File: src/rtl/prog_loader_pkg.sv
// Shared definitions for the pico-core program loader: FSM encoding,
// buffer geometry, slot timing and a few reference instruction words.
package prog_loader_pkg;

  localparam int PROG_DEPTH  = 16;
  localparam int ADDR_W      = 4;
  localparam int WORD_W      = 16;
  localparam int LEN_W       = ADDR_W + 1;
  localparam int SLOT_CYCLES = 4;

  typedef enum logic [2:0] {
    ST_IDLE = 3'd0,
    ST_LO   = 3'd1,
    ST_HI   = 3'd2,
    ST_EXEC = 3'd3,
    ST_CAP  = 3'd4
  } state_t;

  // Reference instruction words for the pico core (low byte keeps bit7 == bit6).
  localparam logic [WORD_W-1:0] INSN_ADDI_R1_R0_5 = 16'h0505;
  localparam logic [WORD_W-1:0] INSN_LI_R1_3      = 16'h0311;
  localparam logic [WORD_W-1:0] INSN_LI_R2_4      = 16'h0412;
  localparam logic [WORD_W-1:0] INSN_ADD_R3_R1_R2 = 16'h2133;

  // Index of the final word for a requested length; lengths past the buffer
  // size are clamped to the whole buffer.
  function automatic logic [ADDR_W-1:0] last_index(input logic [LEN_W-1:0] len);
    logic [LEN_W-1:0] n;
    n = (len > LEN_W'(PROG_DEPTH)) ? LEN_W'(PROG_DEPTH) : len;
    return ADDR_W'(n - LEN_W'(1));
  endfunction

endpackage

File: src/rtl/prog_buf.sv
// Program word store: one synchronous write port, one combinational read port.
module prog_buf
  import prog_loader_pkg::*;
(
  input  logic              clk,
  input  logic              wr_en,
  input  logic [ADDR_W-1:0] wr_addr,
  input  logic [WORD_W-1:0] wr_data,
  input  logic [ADDR_W-1:0] rd_addr,
  output logic [WORD_W-1:0] rd_data
);

  logic [WORD_W-1:0] mem [PROG_DEPTH];

  // Write port; contents are visible on the read port from the next cycle.
  // NOTE: the array has no reset -- the host always writes a word before it
  // is run, and a reset network on storage only costs routing.
  always_ff @(posedge clk) begin
    if (wr_en) begin
      mem[wr_addr] <= wr_data;
    end
  end

  assign rd_data = mem[rd_addr];

endmodule

File: src/rtl/prog_loader.sv
// Drives the pico core's two-byte instruction-load protocol from a local
// program buffer and captures the core's result byte after each instruction.
module prog_loader
  import prog_loader_pkg::*;
(
  input  logic              clk,
  input  logic              rst,
  input  logic              wr_en,
  input  logic [ADDR_W-1:0] wr_addr,
  input  logic [WORD_W-1:0] wr_data,
  input  logic [LEN_W-1:0]  prog_len,
  input  logic              start,
  input  logic              loop,
  input  logic              abort,
  input  logic [7:0]        cpu_result,
  output logic              load_en,
  output logic [6:0]        data_lo,
  output logic [7:0]        data_hi,
  output logic              busy,
  output logic              done,
  output logic              enc_err,
  output logic              res_valid,
  output logic [7:0]        res_data,
  output logic [ADDR_W-1:0] res_index
);

  state_t            state_q, state_d;
  logic [ADDR_W-1:0] idx_q, last_q, next_idx, rd_addr;
  logic [WORD_W-1:0] rd_data, shadow_q;
  logic              loop_q, abort_q;
  logic              start_ok, run_end;

  prog_buf u_buf (
    .clk     (clk),
    .wr_en   (wr_en),
    .wr_addr (wr_addr),
    .wr_data (wr_data),
    .rd_addr (rd_addr),
    .rd_data (rd_data)
  );

  // A zero-length request never leaves IDLE, so it also never pulses done.
  assign start_ok = (state_q == ST_IDLE) && start && (prog_len != '0);
  // Abort raised during CAP still ends the run at this slot boundary.
  assign run_end  = (state_q == ST_CAP) &&
                    (((idx_q == last_q) && !loop_q) || abort_q || abort);
  assign next_idx = (idx_q == last_q) ? '0 : idx_q + ADDR_W'(1);
  // Address the word that the next LO will send.
  assign rd_addr  = (state_q == ST_IDLE) ? '0 : next_idx;
  assign busy     = (state_q != ST_IDLE);

  // State register.
  // NOTE: sequential state uses non-blocking assignments so every register
  // samples the pre-edge values regardless of block ordering.
  always_ff @(posedge clk or posedge rst) begin
    if (rst) begin
      state_q <= ST_IDLE;
    end else begin
      state_q <= state_d;
    end
  end

  // Next-state logic: fixed LO/HI/EXEC/CAP slot, exits only after CAP.
  // NOTE: state_d gets a default first so no path can infer a latch.
  always_comb begin
    state_d = state_q;
    case (state_q)
      ST_IDLE: if (start_ok) state_d = ST_LO;
      ST_LO:   state_d = ST_HI;
      ST_HI:   state_d = ST_EXEC;
      ST_EXEC: state_d = ST_CAP;
      ST_CAP:  state_d = run_end ? ST_IDLE : ST_LO;
      default: state_d = ST_IDLE;
    endcase
  end

  // Pin outputs decoded from the state register and shadow word only.
  always_comb begin
    load_en = 1'b0;
    data_lo = '0;
    data_hi = '0;
    case (state_q)
      ST_LO: begin
        load_en = 1'b1;
        data_lo = shadow_q[6:0];
      end
      ST_HI: begin
        load_en = 1'b1;
        data_hi = shadow_q[15:8];
      end
      default: ;
    endcase
  end

  // Run context, in-flight word, abort latch, flags and result capture.
  always_ff @(posedge clk or posedge rst) begin
    if (rst) begin
      idx_q     <= '0;
      last_q    <= '0;
      loop_q    <= 1'b0;
      abort_q   <= 1'b0;
      shadow_q  <= '0;
      enc_err   <= 1'b0;
      done      <= 1'b0;
      res_valid <= 1'b0;
      res_data  <= '0;
      res_index <= '0;
    end else begin
      // Snapshot on entry to LO so later buffer writes cannot tear a slot.
      if (state_d == ST_LO) begin
        shadow_q <= rd_data;
      end

      if (start_ok) begin
        idx_q   <= '0;
        last_q  <= last_index(prog_len);
        loop_q  <= loop;
        enc_err <= 1'b0;
      end else if ((state_q == ST_CAP) && !run_end) begin
        idx_q <= next_idx;
      end

      // The core rebuilds bit7 from bit6; flag words it would misread.
      if ((state_q == ST_LO) && (shadow_q[7] != shadow_q[6])) begin
        enc_err <= 1'b1;
      end

      if (state_q == ST_IDLE) begin
        abort_q <= start_ok && abort;
      end else if (run_end) begin
        abort_q <= 1'b0;
      end else if (abort) begin
        abort_q <= 1'b1;
      end

      done      <= run_end;
      res_valid <= (state_q == ST_CAP);
      if (state_q == ST_CAP) begin
        res_data  <= cpu_result;
        res_index <= idx_q;
      end
    end
  end

endmodule

File: config.mk
export PLATFORM = ihp-sg13g2
export DESIGN_NAME = prog_loader
export DESIGN_NICKNAME = d
export VERILOG_FILES = /design/src/rtl/prog_loader_pkg.sv /design/src/rtl/prog_buf.sv /design/src/rtl/prog_loader.sv
export SDC_FILE = /design/constraint.sdc
export NUM_CORES = 1
export LEC_CHECK = 0
export ABC_AREA = 1
export BUFFER_PORTS_ARGS = -buffer_cell sg13g2_buf_2
export CAP_MARGIN = 15
export CORE_UTILIZATION = 61
export DETAILED_ROUTE_END_ITERATION = 7
export PLACE_DENSITY = 0.82
export SLEW_MARGIN = 20
export SYNTH_ARGS = -nofsm -noshare
export SYNTH_HDL_FRONTEND = slang
export SYNTH_HIERARCHICAL = 1
export SYNTH_SLANG_ARGS = --single-unit
File: constraint.sdc
create_clock -name clk -period 1.7 [get_ports clk]
set_input_delay 0.17 -clock clk [delete_from_list [all_inputs] [get_ports clk]]
set_output_delay 0.17 -clock clk [all_outputs]
set_load 0.1 [all_outputs]
; ---- Word-level counts from Yosys, hierarchy flattened
; Memory sizes are Yosys's and may differ from the RTL's. A register that Yosys moved wholly into a read port is not among the register bits.
; Index checks and enable logic that the tools add are counted.
[op_classes]
eq_ne = 7
n_lt_le_gt_ge = 1
n_reduce_logical = 18
muxes = 18
add_sub_neg = 2
[ops]
columns = cell, n
row1 = $mux 4, 5
row2 = $pmux 3 s5, 1
row3 = $mux 1, 9
row4 = $mux 8, 1
row5 = $logic_and 1x1->1, 7
row6 = $mux 7, 1
row7 = $eq 3x1->1 const B, 2
row8 = $eq 3x2->1 const B, 2
row9 = $reduce_bool 3->1, 2
row10 = $gt 5x5->1 const B, 1
row11 = $reduce_bool 5->1, 1
row12 = $add 4x1->4 const B, 1
row13 = $eq 4x4->1, 1
row14 = $reduce_bool 2->1, 2
row15 = $sub 4x1->4 const B, 1
row16 = $eq 3x3->1 const B, 1
row17 = $logic_not 3->1, 1
row18 = $mux 3, 1
row19 = $logic_not 1->1, 2
row20 = $logic_or 1x1->1, 2
row21 = $reduce_or 2->1, 1
row22 = $ne 1x1->1, 1
[totals]
regBits = 28
n_memories = 1
word_cells = 57
in_bits = 39
out_inout_bits = 32
ram_bits = 256
[mem_list]
columns = name, depth, width, rd, rd_ports_with_merged_regs, wr, line
row1 = u_buf.mem, 16, 16, 1, 1, 1, prog_buf.sv:13  ; logic [WORD_W-1:0] mem [PROG_DEPTH];

; ---- Longest topological paths before layout
; Gate-level depths: netlist of the first run.
[logic_depth]
ltp_word = 9
mapped_depth = 17
ltp_nobuf = 14

; ---- Cells and area by module
; Netlist of the first run, hierarchy kept.
[modules_own_cells]
columns = mod, instances, area_per_inst_um2, cells_each, seq_area_each_um2
row1 = prog_buf, 1, 23336.8, 1519, 12541.1
row2 = prog_loader, 1, 3699.6, 211, 2155.5

; ---- Least setup slack after synthesis of the first run
; Ideal clock, no wire load.
[synth_timing]
path_type = reg-to-reg
start = reg state_q[1]
end = reg shadow_q[8], read port of u_buf.mem
slack_ns = 0.206
synth_period_minus_slack_ns = 1.494
required_ns = 1.582
path_buffers = 3
arrival_time_ns = 1.376
setup_ns = 0.118
stages_incl_launch_ff = 15
path_cell_list = dfrbpq_1 -> nor2_2 -> nand2_2 -> and2_1 -> buf_8 -> inv_2 -> buf_8 -> buf_8 -> nand2_1 -> a21oi_1 -> nand2b_1 -> nand3_1 -> nand2_1 -> nand2_1 -> nand2_1
[synth_via]
elab_cells_between_ends = 13
cone_classes = 5 x eq/ne / 4 x mux / 4 x reduce/logical
[synth_rtl]
columns = item, line
row1 = from (decl), prog_loader.sv:27  ; state_t state_q, state_d;
row2 = from (signal assigned), prog_loader.sv:59  ; state_q <= state_d;
row3 = $logic_not 3->1, prog_loader.sv:49  ; assign rd_addr = (state_q == ST_IDLE) ? '0 : next_idx;
row4 = $mux 4, prog_loader.sv:49
row5 = net rd_addr[2], prog_loader.sv:28  ; logic [ADDR_W-1:0] idx_q, last_q, next_idx, rd_addr;
row6 = to (decl), prog_loader.sv:29  ; logic [WORD_W-1:0] rd_data, shadow_q;
; The timed path passes the listed nets, and every way through them passes these cells.
; A chain may end at the register's enable or synchronous reset.

; ---- Final worst setup path of the first run
[layout_timing]
start = reg idx_q[2]
end = reg shadow_q[14], read port of u_buf.mem
[layout_via]
elab_cells_between_ends = 11
cone_classes = 1 x add/sub / 2 x eq/ne / 4 x mux / 4 x reduce/logical
[layout_rtl]
columns = item, line
row1 = from (decl), prog_loader.sv:28
row2 = from (signal assigned), prog_loader.sv:120  ; idx_q <= next_idx;
row3 = $eq 4x4->1, prog_loader.sv:47  ; assign next_idx = (idx_q == last_q) ? '0 : idx_q + ADDR_W'(1);
row4 = $mux 4, prog_loader.sv:47
row5 = $mux 4, prog_loader.sv:49
row6 = net rd_addr[0], prog_loader.sv:28
; The timed path passes the listed nets, and every way through them passes these cells.

==> results of run 1 <==
routing by layer:
metal,track usage,share of wire,up-vias
Metal5,0,0.00010,-
Metal2,0.312,0.51,6105
Metal3,0.186,0.42,535
Metal1,-,-,6576
Metal4,0.00510,0.063,6
layout make-up:
| class | count | area share |
|---|---|---|
| timing repair buffer | 318 | 0.106 |
| clock buffer | 49 | 0.0614 |
| multi-input combinational | 1203 | 0.314 |
| clock inverter | 1 | 0.000330 |
| inverter | 96 | 0.0171 |
| tie | 256 | 0.0563 |
| sequential | 300 | 0.445 |
worst max-delay path: cells and delay by family (launching register included):
family | cells | cell delay, ns
XOR/XNOR | 1 | 0.11
flip-flops | 1 | 0.20
buffers and inverters | 5 | 0.45
AND/OR/NAND/NOR | 10 | 0.80
placed cells by master (no fill, tap or decap), types with 3 or more instances in the layout:
master,n
a21oi_1,54
nor3_1,3
nor2b_1,16
tiehi,256
nor2_2,8
buf_16,51
buf_2,110
xnor2_1,5
nor3_2,5
nand3_1,201
mux2_1,11
nor2_1,59
o21ai_1,238
buf_8,35
nand2_2,75
nand2_1,449
buf_4,20
a21o_1,3
nand2b_1,65
inv_1,89
inv_4,3
dfrbpq_2,4
a21oi_2,4
dfrbpq_1,296
inv_2,3
buf_1,151
through the flow:
stage	cell area [µm²]	hold slack, ns	utilization
floorplan	28900	0.265	-
global placement	30000	0.275	0.686
CTS	32200	0.0231	0.737
detailed placement	30000	0.279	0.687
finish	33000	0.0418	0.755
global route	33000	0.0147	0.755
worst max path at each step:
stage                                     start                        to  slack, ns  depth (start not counted)
final                      idx_q[2]$_DFFE_PP0P_  shadow_q[14]$_DFFE_PP0P_       0.04                         16
after global routing       idx_q[2]$_DFFE_PP0P_   shadow_q[6]$_DFFE_PP0P_      -0.08                         16
after CTS                 last_q[2]$_DFFE_PP0P_  shadow_q[13]$_DFFE_PP0P_     0.0007                         14
after detailed placement   idx_q[1]$_DFFE_PP0P_   shadow_q[0]$_DFFE_PP0P_      -0.25                         17
after global placement     idx_q[1]$_DFFE_PP0P_   shadow_q[1]$_DFFE_PP0P_      -0.05                         15
after floorplan            state_q[1]$_DFF_PP0_   shadow_q[8]$_DFFE_PP0P_       0.21                         14
cell families (layout without fill, tap and decap cells):
| kind of cell | after synthesis | count (layout) | share of synthesized area |
|---|---|---|---|
| AO/OA/AOI/OAI | 299 | 299 | 0.101 |
| XOR/XNOR | 5 | 5 | 0.00268 |
| buffers and inverters | 226 | 464 | 0.0793 |
| flip-flops | 300 | 300 | 0.544 |
| multiplexers | 11 | 11 | 0.00738 |
| other | 1 | 256 | 0.000268 |
| AND/OR/NAND/NOR | 888 | 888 | 0.266 |
state kept, by name, indices dropped and copies added (netlist names):
name and count:
enc_err 1, done 1, shadow_q 16, u_buf/mem 256
last_q 4, state_q 3, idx_q 4, res_data 8
res_valid 1, abort_q 1, res_index 4, loop_q 1
power by group:
part | total, µW | switching, µW | internal [µW]
clock network | 5890 | 2080 | 3800
registers | 12400 | 633 | 11700
logic | 7750 | 4450 | 3300
total | 26000 | 7170 | 18800
what timing repair did:
action,CTS,global route
hold buffers,0,0
pin swaps,5,54
gates resized for setup,32,109
setup buffers,1,14
setup endpoints to repair,16,15
hold endpoints to repair,0,0
==> summary.md, run 1 <==
| Metric | Value |
|---|---|
| Status | complete, no violations |
| Worst reg2reg path depth | 16 |
| HP Start | wr_data[14] |
| Clk root buf | buf_8 |
| Final period util | 0.978 |
| Number of synthesis warnings | 4 |
| Via density | ~6 |
| Core Footprint | around 0.044 mm² |
| Die ar. | approximately 0.06 mm² |
| FMAX | 601 MHz |
| First-pass iteration count of the detailed router | 5 |
| Overall Power | roughly 26000 µW |
| Largest net degree at the start of global routing | 9 |
| First-pass GRT wire length | 88100 µm |
| Total track usage | 0.122 |
| Cell Pwr Density | 787 mW/mm² |
| Max-fanout violation count | 0 |
| Drt drc | 0 |
| Worst-Skew Late Latency | 0.31 ns |
| Routed wire length per instance | 26.2 µm |
| Setup TNS | 0 ns |
| Placed Cells | 2159 |
| Mean area per synthesized cell | around 16 µm² |
| Metal3 wire len | ~25000 µm |
| Critical setup path kind | flop to flop |
| Multi-input logic area | slightly above 0.01 mm² |
| RSZ-0062 raised after global routing | yes |
| Critical Path RT | ~1.9 ns |
| PnR worst setup slack | approximately 0.037 ns |
| Top-count cell post-synth | nand2_1 |
| Leading area contributor after synthesis | dfrbpq_1 |
| Top-area cell type share of the netlist area | 0.544 |
| Leak | approximately 0.92 µW |
| Crit-path max FO | 8 |
| Maximum vdd ir drop | around 0.032 V |
| CTS tree | done |
| Wire length on Metal2 | slightly below 30000 µm |
| Detailed Place HPWL | between 40000 and 50000 µm |
| R2R setup slack | approximately 0.037 ns |
| Sequential area share after synthesis | 0.544 |
| Non-filler cells, final | 2223 |
| Ratio of cells with drive above 1 in the final layout | 0.145 |
| Syn Inst Count | roughly 1.7k |
| Top cells by area, synth | dfrbpq_1 54%, nand2_1 13%, o21ai_1 8.0%, nand3_1 6.7%, nand2b_1 2.2% |
| Hold Crit Class | primary input to flop |
| Starting Density | 0.619 |
| H-tree levels | 3 |
| Final nets | roughly 2.3k |
| TAP cells | 0 |
| Ant diodes | 0 |
| Vias in the first global route | between 10k and 15k |
| Core Rows | 55 |
| Final setup viols | 0 |
| Synthesis-stage register bit count | 300 |
| CP max-delay cell | dfrbpq_2 |
| Final Hold Viols | 0 |
| Fill count | 1812 |
| Startpoint types | flop |
| Total gr overflow | 0 |
| Top cells by instance count after synthesis | 480 x nand2_1, 300 x dfrbpq_1, 238 x o21ai_1, 201 x nand3_1, 90 x inv_1 |
| Final wirelength | approximately 58000 µm |
| Worst path cell trace | xnor2_1 > nand2_1 > nor2_2 > buf_8 > nor3_2 > buf_8 > buf_16 > buf_16 > buf_16 > nand2b_1 > nand2_2 > nand3_1 > nand3_1 > nand2_2 > nand2_2 > nand2_1 |
| Routed Metal4 length | between 3000 and 4000 µm |
| Die Wd | between 200 and 250 µm |
| Area added between synthesis and finish | 22.1% |
| RD Place Congestion | around 0.53 |
| Dominant synthesized flop cell | dfrbpq_1 |
| Critical Path AT | between 1.5 and 2 ns |
| TritonCTS Sinks | 300 |
| Max-slew violations | 0 |
| Worst Hold End | u_buf/mem[9][14]$_DFFE_PP_ |
| Capturing point of the worst reg2reg path | shadow_q[14]$_DFFE_PP0P_ |
| CTS clock-pin slew for the worst setup and hold paths | ~0.030 ns |
| Crit-path max cell delay | 0.20 ns |
| # Max-Cap Violations | 0 |
| R2R Path Start | idx_q[2]$_DFFE_PP0P_ |
| Total CTS buffers | 47 |
| CTS Buffer Depth | 3 |
| Hold Path Depth | 3 |
| Initial antenna violation count | 0 |
| Via total after detailed routing | around 13k |
| Clk_skew | approximately 0.013 ns |
| Crit end category | flop |
| Chip height | 246 µm |
| Slew headroom | 0.855 |
| Post-synthesis instance area | between 0.02 and 0.03 mm² |
| PortBufs | 70 |
| Final min period | roughly 1.7 ns |
| Synth cell types | 26 |
| Seq. cell area | 0.0147 mm² |
| Post-DRT Antenna Nets | 0 |
| # IOs | 71 |
| Setup WS pre-CTS | -0.252 ns |
| DRT iter0 DRCs | 954 |
| Worst Tran Pin Value | about 0.36 ns |
(Power assumes the default switching activity.)
==> run 2: changes to the inputs <==
--- a/config.mk
+++ b/config.mk
@@ -8,6 +8,7 @@
 export ABC_AREA = 1
 export BUFFER_PORTS_ARGS = -buffer_cell sg13g2_buf_2
 export CAP_MARGIN = 15
+export CORE_ASPECT_RATIO = 1.25
 export CORE_UTILIZATION = 61
 export DETAILED_ROUTE_END_ITERATION = 7
 export PLACE_DENSITY = 0.82
@@ -16,3 +17,4 @@
 export SYNTH_HDL_FRONTEND = slang
 export SYNTH_HIERARCHICAL = 1
 export SYNTH_SLANG_ARGS = --single-unit
+export TNS_END_PERCENT = 5
==> run 2 against run 1 <==
Against the previous run:
- sequential power about the same
- setup slack improved by 0.028 ns
- critical path depth unchanged
- sequential share of layout area increased by 0.81 points
- fmax increased by 1.7%
- global-route usage decreased by 0.33 points
- utilization decreased by 0.61 points
- via count decreased by 1.2%
- clock power decreased by 1%
- clock-buffer cell count unchanged
- wire length decreased by 5.3%
==> summary.md, run 2 (synthesized netlist as in run 1, its figures left out) <==
| Metric | Value |
|---|---|
| Status | complete, no violations |
| TritonCTS Sinks | 300 (unchanged) |
| Cell Pwr Density | 766 mW/mm² (-2.7%) |
| Vias in the first global route | 12.6k (-1.9%) |
| Leak | 0.892 µW (-2.6%) |
| Hold WS | 0.0348 ns (-0.00709 ns) |
| Total track usage | 0.119 (-0.00329) |
| Maximum vdd ir drop | 0.0147 V (-53%) |
| TAP cells | 0 (unchanged) |
| R2R setup slack | 0.07 ns (+0.03 ns) |
| Setup WS pre-CTS | -0.123 ns (+0.129 ns) |
| Final Hold Viols | 0 (unchanged) |
| H-tree levels | 3 (unchanged) |
| First-pass GRT wire length | 85300 µm (-3.2%) |
| Worst Tran Pin Value | 0.325 ns (-0.0385 ns) |
| Via total after detailed routing | 13.1k (-1.2%) |
| Drt drc | 0 (unchanged) |
| FMAX | 612 MHz (+1.7%) |
| Critical Path AT | 1.83 ns (-0.02 ns) |
| Non-filler cells, final | 2210 (-0.58%) |
| Largest net degree at the start of global routing | 9 (unchanged) |
| Via density | 5.91 (-0.64%) |
| Core Footprint | 0.0433 mm² (-0.99%) |
| Critical setup path kind | flop to flop |
| Die ar. | 0.0604 mm² (+0.15%) |
| Final setup viols | 0 (unchanged) |
| Die Wd | 223 µm (-9.1%) |
| Ant diodes | 0 (unchanged) |
| Critical Path RT | 1.89 ns (about the same) |
| Final core utilization | 0.749 (-0.00606) |
| Core Rows | 61 (+11%) |
| CTS clock-pin slew for the worst setup and hold paths | 0.03 ns (about the same) |
| Startpoint types | flop |
| First-pass iteration count of the detailed router | 5 (unchanged) |
| Largest regs | u_buf/mem (256), shadow_q (16), res_data (8) |
| Top reg by flops | u_buf/mem |
| RD Place Congestion | 0.504 (-4.2%) |
| PortBufs | 70 (unchanged) |
| Placed inst area | 0.0301 mm² (+0.13%) |
| Max-fanout violation count | 0 (unchanged) |
| Clk root buf | buf_8 |
| Detailed Place HPWL | 41500 µm (-2.1%) |
| Initial antenna violation count | 0 (unchanged) |
| Commonest non-fill, non-tap cell in the layout | nand2_1 |
| Post-DRT Antenna Nets | 0 (unchanged) |
| Most frequent cells in the layout | 469 x nand2_1, 296 x dfrbpq_1, 256 x tiehi |
| Final wirelength | 55100 µm (-5.3%) |
| Hold Crit Class | primary input to flop |
| Chip height | 270 µm (+10%) |
| PnR worst setup slack | 0.0652 ns (+0.0280 ns) |
| # IOs | 71 (unchanged) |
| Ratio of cells with drive above 1 in the final layout | 0.131 (-0.0141) |
| Final min period | 1.63 ns (-0.0280 ns) |
| Total gr overflow | 0 (unchanged) |
| RSZ-0062 raised after global routing | yes |
| CTS Buffer Depth | 3 (unchanged) |
| Clk_skew | 0.00548 ns (-0.00717 ns) |
| Final period util | 0.962 (-0.0164) |
| Crit end category | flop |
| Crit-path max FO | 5 (-3) |
| Routed wire length per instance | 24.9 µm (-4.8%) |
| DRT iter0 DRCs | 1012 (+6.1%) |
| Final instance area | 0.0324 mm² (-1.8%) |
| Placed Cells | 2157 (-0.093%) |
| Max reg flops | 256 (unchanged) |
| # Max-Cap Violations | 0 (unchanged) |
| Final nets | 2248 (-0.57%) |
| Starting Density | 0.625 (+0.00620) |
| Slew headroom | 0.870 (+0.0154) |
| Worst-Skew Late Latency | 0.31 ns (about the same) |
| Max-slew violations | 0 (unchanged) |
| Area added between synthesis and finish | 19.9% |
| CTS tree | done |
| Total CTS buffers | 47 (unchanged) |
[run 2: final cells by class]
cell class              instances  area, µm²
repair buffers                305       3020
multi-input cells            1203      10300
tie cells                     256       1860
clock buffers                  49       2030
inverters                      96        555
fillers                      1920      10800
clock inverters                 1       10.9
flip-flops and latches        300      14700
[run 2: report_power, final]
part | internal, µW | switching, µW
Clock | 3800 | 2030
Sequential | 11700 | 608
Combinational | 2580 | 4100
Total | 18100 | 6740
[run 2: worst max-delay path, stage by stage (launching register included)]
cell      delay [ns]
dfrbpq_2        0.20
xnor2_1         0.11
nand2_2         0.06
nor2_2          0.05
nor3_2          0.11
and2_2          0.20
buf_8           0.11
buf_1           0.08
buf_2           0.10
nand2_1         0.06
o21ai_1         0.05
nand2_1         0.06
nand3_1         0.05
nand3_1         0.08
nand2_1         0.08
nand2_1         0.07
nand2_1         0.04
[run 2: through the flow]
step	power, µW	setup TNS, ns
finish	24800	0
global route	25800	-0.209
CTS	24500	-0.00322
detailed placement	18600	-0.812
global placement	18400	-0.180
floorplan	16800	0
[run 2: repair_timing]
item / 4_1_cts / 5_1_grt
endpoints found under the setup margin: 13 / 16
setup buffers: 0 / 3
hold buffers: 0 / 0
endpoints found under the hold margin: 0 / 0
resized for setup: 10 / 54
pin swaps: 0 / 12
[run 2: worst paths after layout]
kind                                      startpoint                   endpoint  cells after the start
setup / recovery                idx_q[1]$_DFFE_PP0P_   shadow_q[14]$_DFFE_PP0P_                     16
hold / removal                                  loop         loop_q$_DFFE_PP0P_                      3
setup reg to reg                idx_q[1]$_DFFE_PP0P_   shadow_q[14]$_DFFE_PP0P_                     16
hold reg to reg            u_buf/mem[8][2]$_DFFE_PP_  u_buf/mem[8][2]$_DFFE_PP_                      2
max in group asynchronous                        rst   res_index[0]$_DFFE_PP0P_                      4
min in group asynchronous                        rst    shadow_q[5]$_DFFE_PP0P_                      2
[run 2: layer usage]
layer / share of wire / wire length [µm] / vias to the layer above / global-route usage
Metal1: - / - / 6556 / -
Metal2: 0.54 / 29600 / 5944 / 0.326
Metal3: 0.39 / 21500 / 549 / 0.165
Metal4: 0.069 / 3810 / 11 / 0.00415
Metal5: 0.0015 / 84 / - / 0
==> run 3: changes to the inputs <==
--- a/config.mk
+++ b/config.mk
@@ -11,6 +11,7 @@
 export CORE_ASPECT_RATIO = 1.25
 export CORE_UTILIZATION = 61
 export DETAILED_ROUTE_END_ITERATION = 7
+export HOLD_SLACK_MARGIN = 0.1
 export PLACE_DENSITY = 0.82
 export SLEW_MARGIN = 20
 export SYNTH_ARGS = -nofsm -noshare
==> run 3 against run 2 <==
Against the previous run:
- final cell count rose by 1.2%
- register-to-register slack worse by 0.05 ns
- sequential share of layout area shrank 0.68 points
- total power up 0.59%
- critical path depth did not move
- clock-buffer cell count unchanged
- critical endpoint is now shadow_q[1]$_DFFE_PP0P_
==> summary.md, run 3 (synthesized netlist as in run 1, its figures left out) <==
| Metric | Value |
|---|---|
| Total CTS buffers | 47 (unchanged) |
| Startpoint types | flop |
| First-pass iteration count of the detailed router | 5 (unchanged) |
| Leak | 0.880 µW (-1.4%) |
| DRT iter0 DRCs | 1114 (+10%) |
| Clk_skew | 0.00898 ns (+0.00349 ns) |
| Routed Metal4 length | 4270 µm (+12%) |
| Total track usage | 0.121 (+0.00238) |
| First-pass GRT wire length | 87000 µm (+1.9%) |
| Final min period | 1.69 ns (+0.0540 ns) |
| Maximum vdd ir drop | 0.0146 V (-0.86%) |
| Max-fanout violation count | 0 (unchanged) |
| Status | complete, no violations |
| Via density | 5.94 (+0.54%) |
| Max-slew violations | 0 (unchanged) |
| Total gr overflow | 0 (unchanged) |
| CTS tree | done |
| Crit-path max FO | 8 (+3) |
| Final setup viols | 0 (unchanged) |
| Final period util | 0.993 (+0.0318) |
| Clk root buf | buf_8 |
| Combinational Power Share | 0.272 (+0.003) |
| TritonCTS Sinks | 300 (unchanged) |
| CP most frequent cell | buf_4 |
| Routed wire length per instance | 25.5 µm (+2.4%) |
| Cell Pwr Density | 759 mW/mm² (-0.94%) |
| Most frequent cells in the layout | 466 x nand2_1, 295 x dfrbpq_1, 256 x tiehi |
| Placed Cells | 2157 (unchanged) |
| Starting Density | 0.625 (unchanged) |
| CP max-delay cell | dfrbpq_2 |
| RSZ-0062 raised after global routing | yes |
| CTS clock-pin slew for the worst setup and hold paths | 0.03 ns (about the same) |
| Core Rows | 61 (unchanged) |
| Drt drc | 0 (unchanged) |
| Overall Power | 25000 µW (+0.59%) |
| Vias in the first global route | 12.7k (+1.3%) |
| Worst Tran Pin Value | 0.328 ns (+0.00226 ns) |
| Largest net degree at the start of global routing | 9 (unchanged) |
| R2R Path Start | idx_q[1]$_DFFE_PP0P_ |
| Chip height | 270 µm (unchanged) |
| Critical Path AT | 1.88 ns (+0.05 ns) |
| # IOs | 71 (unchanged) |
| Metal3 wire len | 22000 µm (+2.1%) |
| Critical Path RT | 1.89 ns (about the same) |
| Worst-Skew Late Latency | 0.31 ns (about the same) |
| Core Footprint | 0.0433 mm² (unchanged) |
| # Max-Cap Violations | 0 (unchanged) |
| Non-filler cells, final | 2236 (+1.2%) |
| Final Hold Viols | 0 (unchanged) |
| H-tree levels | 3 (unchanged) |
| Via total after detailed routing | 13.3k (+1.7%) |
| TAP cells | 0 (unchanged) |
| Flop pwr share | 0.494 (-0.002) |
| Post-DRT Antenna Nets | 0 (unchanged) |
| Sw frac | 0.274 (+0.00288) |
| Worst path cell trace | xnor2_1 > nand2_2 > nor2_2 > buf_4 > nor3_2 > and2_1 > buf_8 > buf_4 > buf_8 > buf_4 > buf_1 > nand3_1 > nand3_1 > nand2_2 > nand2_1 > nand2_1 |
| Ant diodes | 0 (unchanged) |
| Critical setup path kind | flop to flop |
| Final core utilization | 0.761 (+0.0116) |
| CP delay by family, top | simple AND/OR/NAND/NOR gates |
| Largest regs | u_buf/mem (256), shadow_q (16), res_data (8) |
| CP bufs+invs | 6 (+3) |
| Capturing point of the worst reg2reg path | shadow_q[1]$_DFFE_PP0P_ |
| Slew headroom | 0.869 (-0.000900) |
| Worst reg2reg path depth | 16 (unchanged) |
| Final nets | 2274 (+1.2%) |
| NetSw | 6850 µW (+1.7%) |
| Internal power | 18100 µW (+0.20%) |
| Final wirelength | 57100 µm (+3.6%) |
| FMAX | 592 MHz (-3.2%) |
| Clock share of power | 0.234 (about the same) |
| Initial antenna violation count | 0 (unchanged) |
| Commonest non-fill, non-tap cell in the layout | nand2_1 |
| Area added between synthesis and finish | 21.8% |
| Detailed Place HPWL | 41500 µm (unchanged) |
| Max reg flops | 256 (unchanged) |
| CTS Buffer Depth | 3 (unchanged) |
| R2R setup slack | 0.01 ns (-0.05 ns) |
| Die ar. | 0.0604 mm² (unchanged) |
| Hold Crit Class | primary input to async pin |
| Crit end category | flop |
| Top reg by flops | u_buf/mem |
| PortBufs | 70 (unchanged) |
| RD Place Congestion | 0.504 (unchanged) |
| Ratio of cells with drive above 1 in the final layout | 0.134 (+0.00295) |
| Wire length on Metal2 | 30800 µm (+3.8%) |
| Die Wd | 223 µm (unchanged) |
| Crit-path max cell delay | 0.20 ns (about the same) |
## run 3: changes by cell type in the layout (fill, tap and decap cells not counted), moves of 2 or more
cell	before	now
dlygate4sd3_1	0	23
nand2_1	469	466
nand2_2	55	58
buf_4	26	28
buf_8	32	34
## run 3: per-stage QoR
step / setup TNS [ns] / setup WS [ns] / hold WS [ns] / cell area, µm²
finish: 0 / 0.0112 / 0.131 / 32900
global route: -0.979 / -0.136 / 0.102 / 32900
CTS: -0.00322 / -0.00205 / 0.109 / 32500
detailed placement: -0.812 / -0.123 / 0.279 / 30100
global placement: -0.180 / -0.0664 / 0.275 / 30000
floorplan: 0 / 0.206 / 0.265 / 28900
## run 3: power groups by stage
stage                     combinational [µW]  clock, µW  sequential (µW)
after floorplan                         4220          0            12600
after global placement                  6090          0            12300
after detailed placement                6250          0            12400
after CTS                               6390       5850            12300
after global routing                    7380       6110            12500
final                                   6790       5850            12300
## run 3: area by class of cell
cell class / count / area [µm²]
fillers: 1852 / 10300
tie cells: 256 / 1860
multi-input cells: 1203 / 10300
repair buffers: 331 / 3500
inverters: 96 / 557
clock buffers: 49 / 2030
flip-flops and latches: 300 / 14700
clock inverters: 1 / 10.9
## run 3: routing by layer
| layer | part of all wire | up-vias | GRT usage |
|---|---|---|---|
| Metal5 | 0.0013 | - | 0 |
| Metal4 | 0.075 | 10 | 0.00415 |
| Metal3 | 0.39 | 610 | 0.167 |
| Metal2 | 0.54 | 6050 | 0.335 |
| Metal1 | - | 6615 | - |
## run 3: what timing repair did
action | in CTS | in global routing
hold endpoints to repair | 28 | 0
cloned | 0 | 0
resized for setup | 10 | 70
pin swaps | 0 | 19
setup endpoints to repair | 13 | 16
setup buffers | 0 | 6
hold buffers | 23 | 0
## run 3: worst max-delay path by stage
stage	startpoint	to	slack, ns	cells after the start
3_5_place_dp	idx_q[0]$_DFFE_PP0P_	shadow_q[1]$_DFFE_PP0P_	-0.12	16
2_1_floorplan	state_q[1]$_DFF_PP0_	shadow_q[8]$_DFFE_PP0P_	0.21	14
3_3_place_gp	idx_q[0]$_DFFE_PP0P_	shadow_q[13]$_DFFE_PP0P_	-0.07	15
5_1_grt	last_q[2]$_DFFE_PP0P_	shadow_q[15]$_DFFE_PP0P_	-0.14	15
6_report	idx_q[1]$_DFFE_PP0P_	shadow_q[1]$_DFFE_PP0P_	0.01	16
4_1_cts	idx_q[0]$_DFFE_PP0P_	shadow_q[15]$_DFFE_PP0P_	-0.002	16
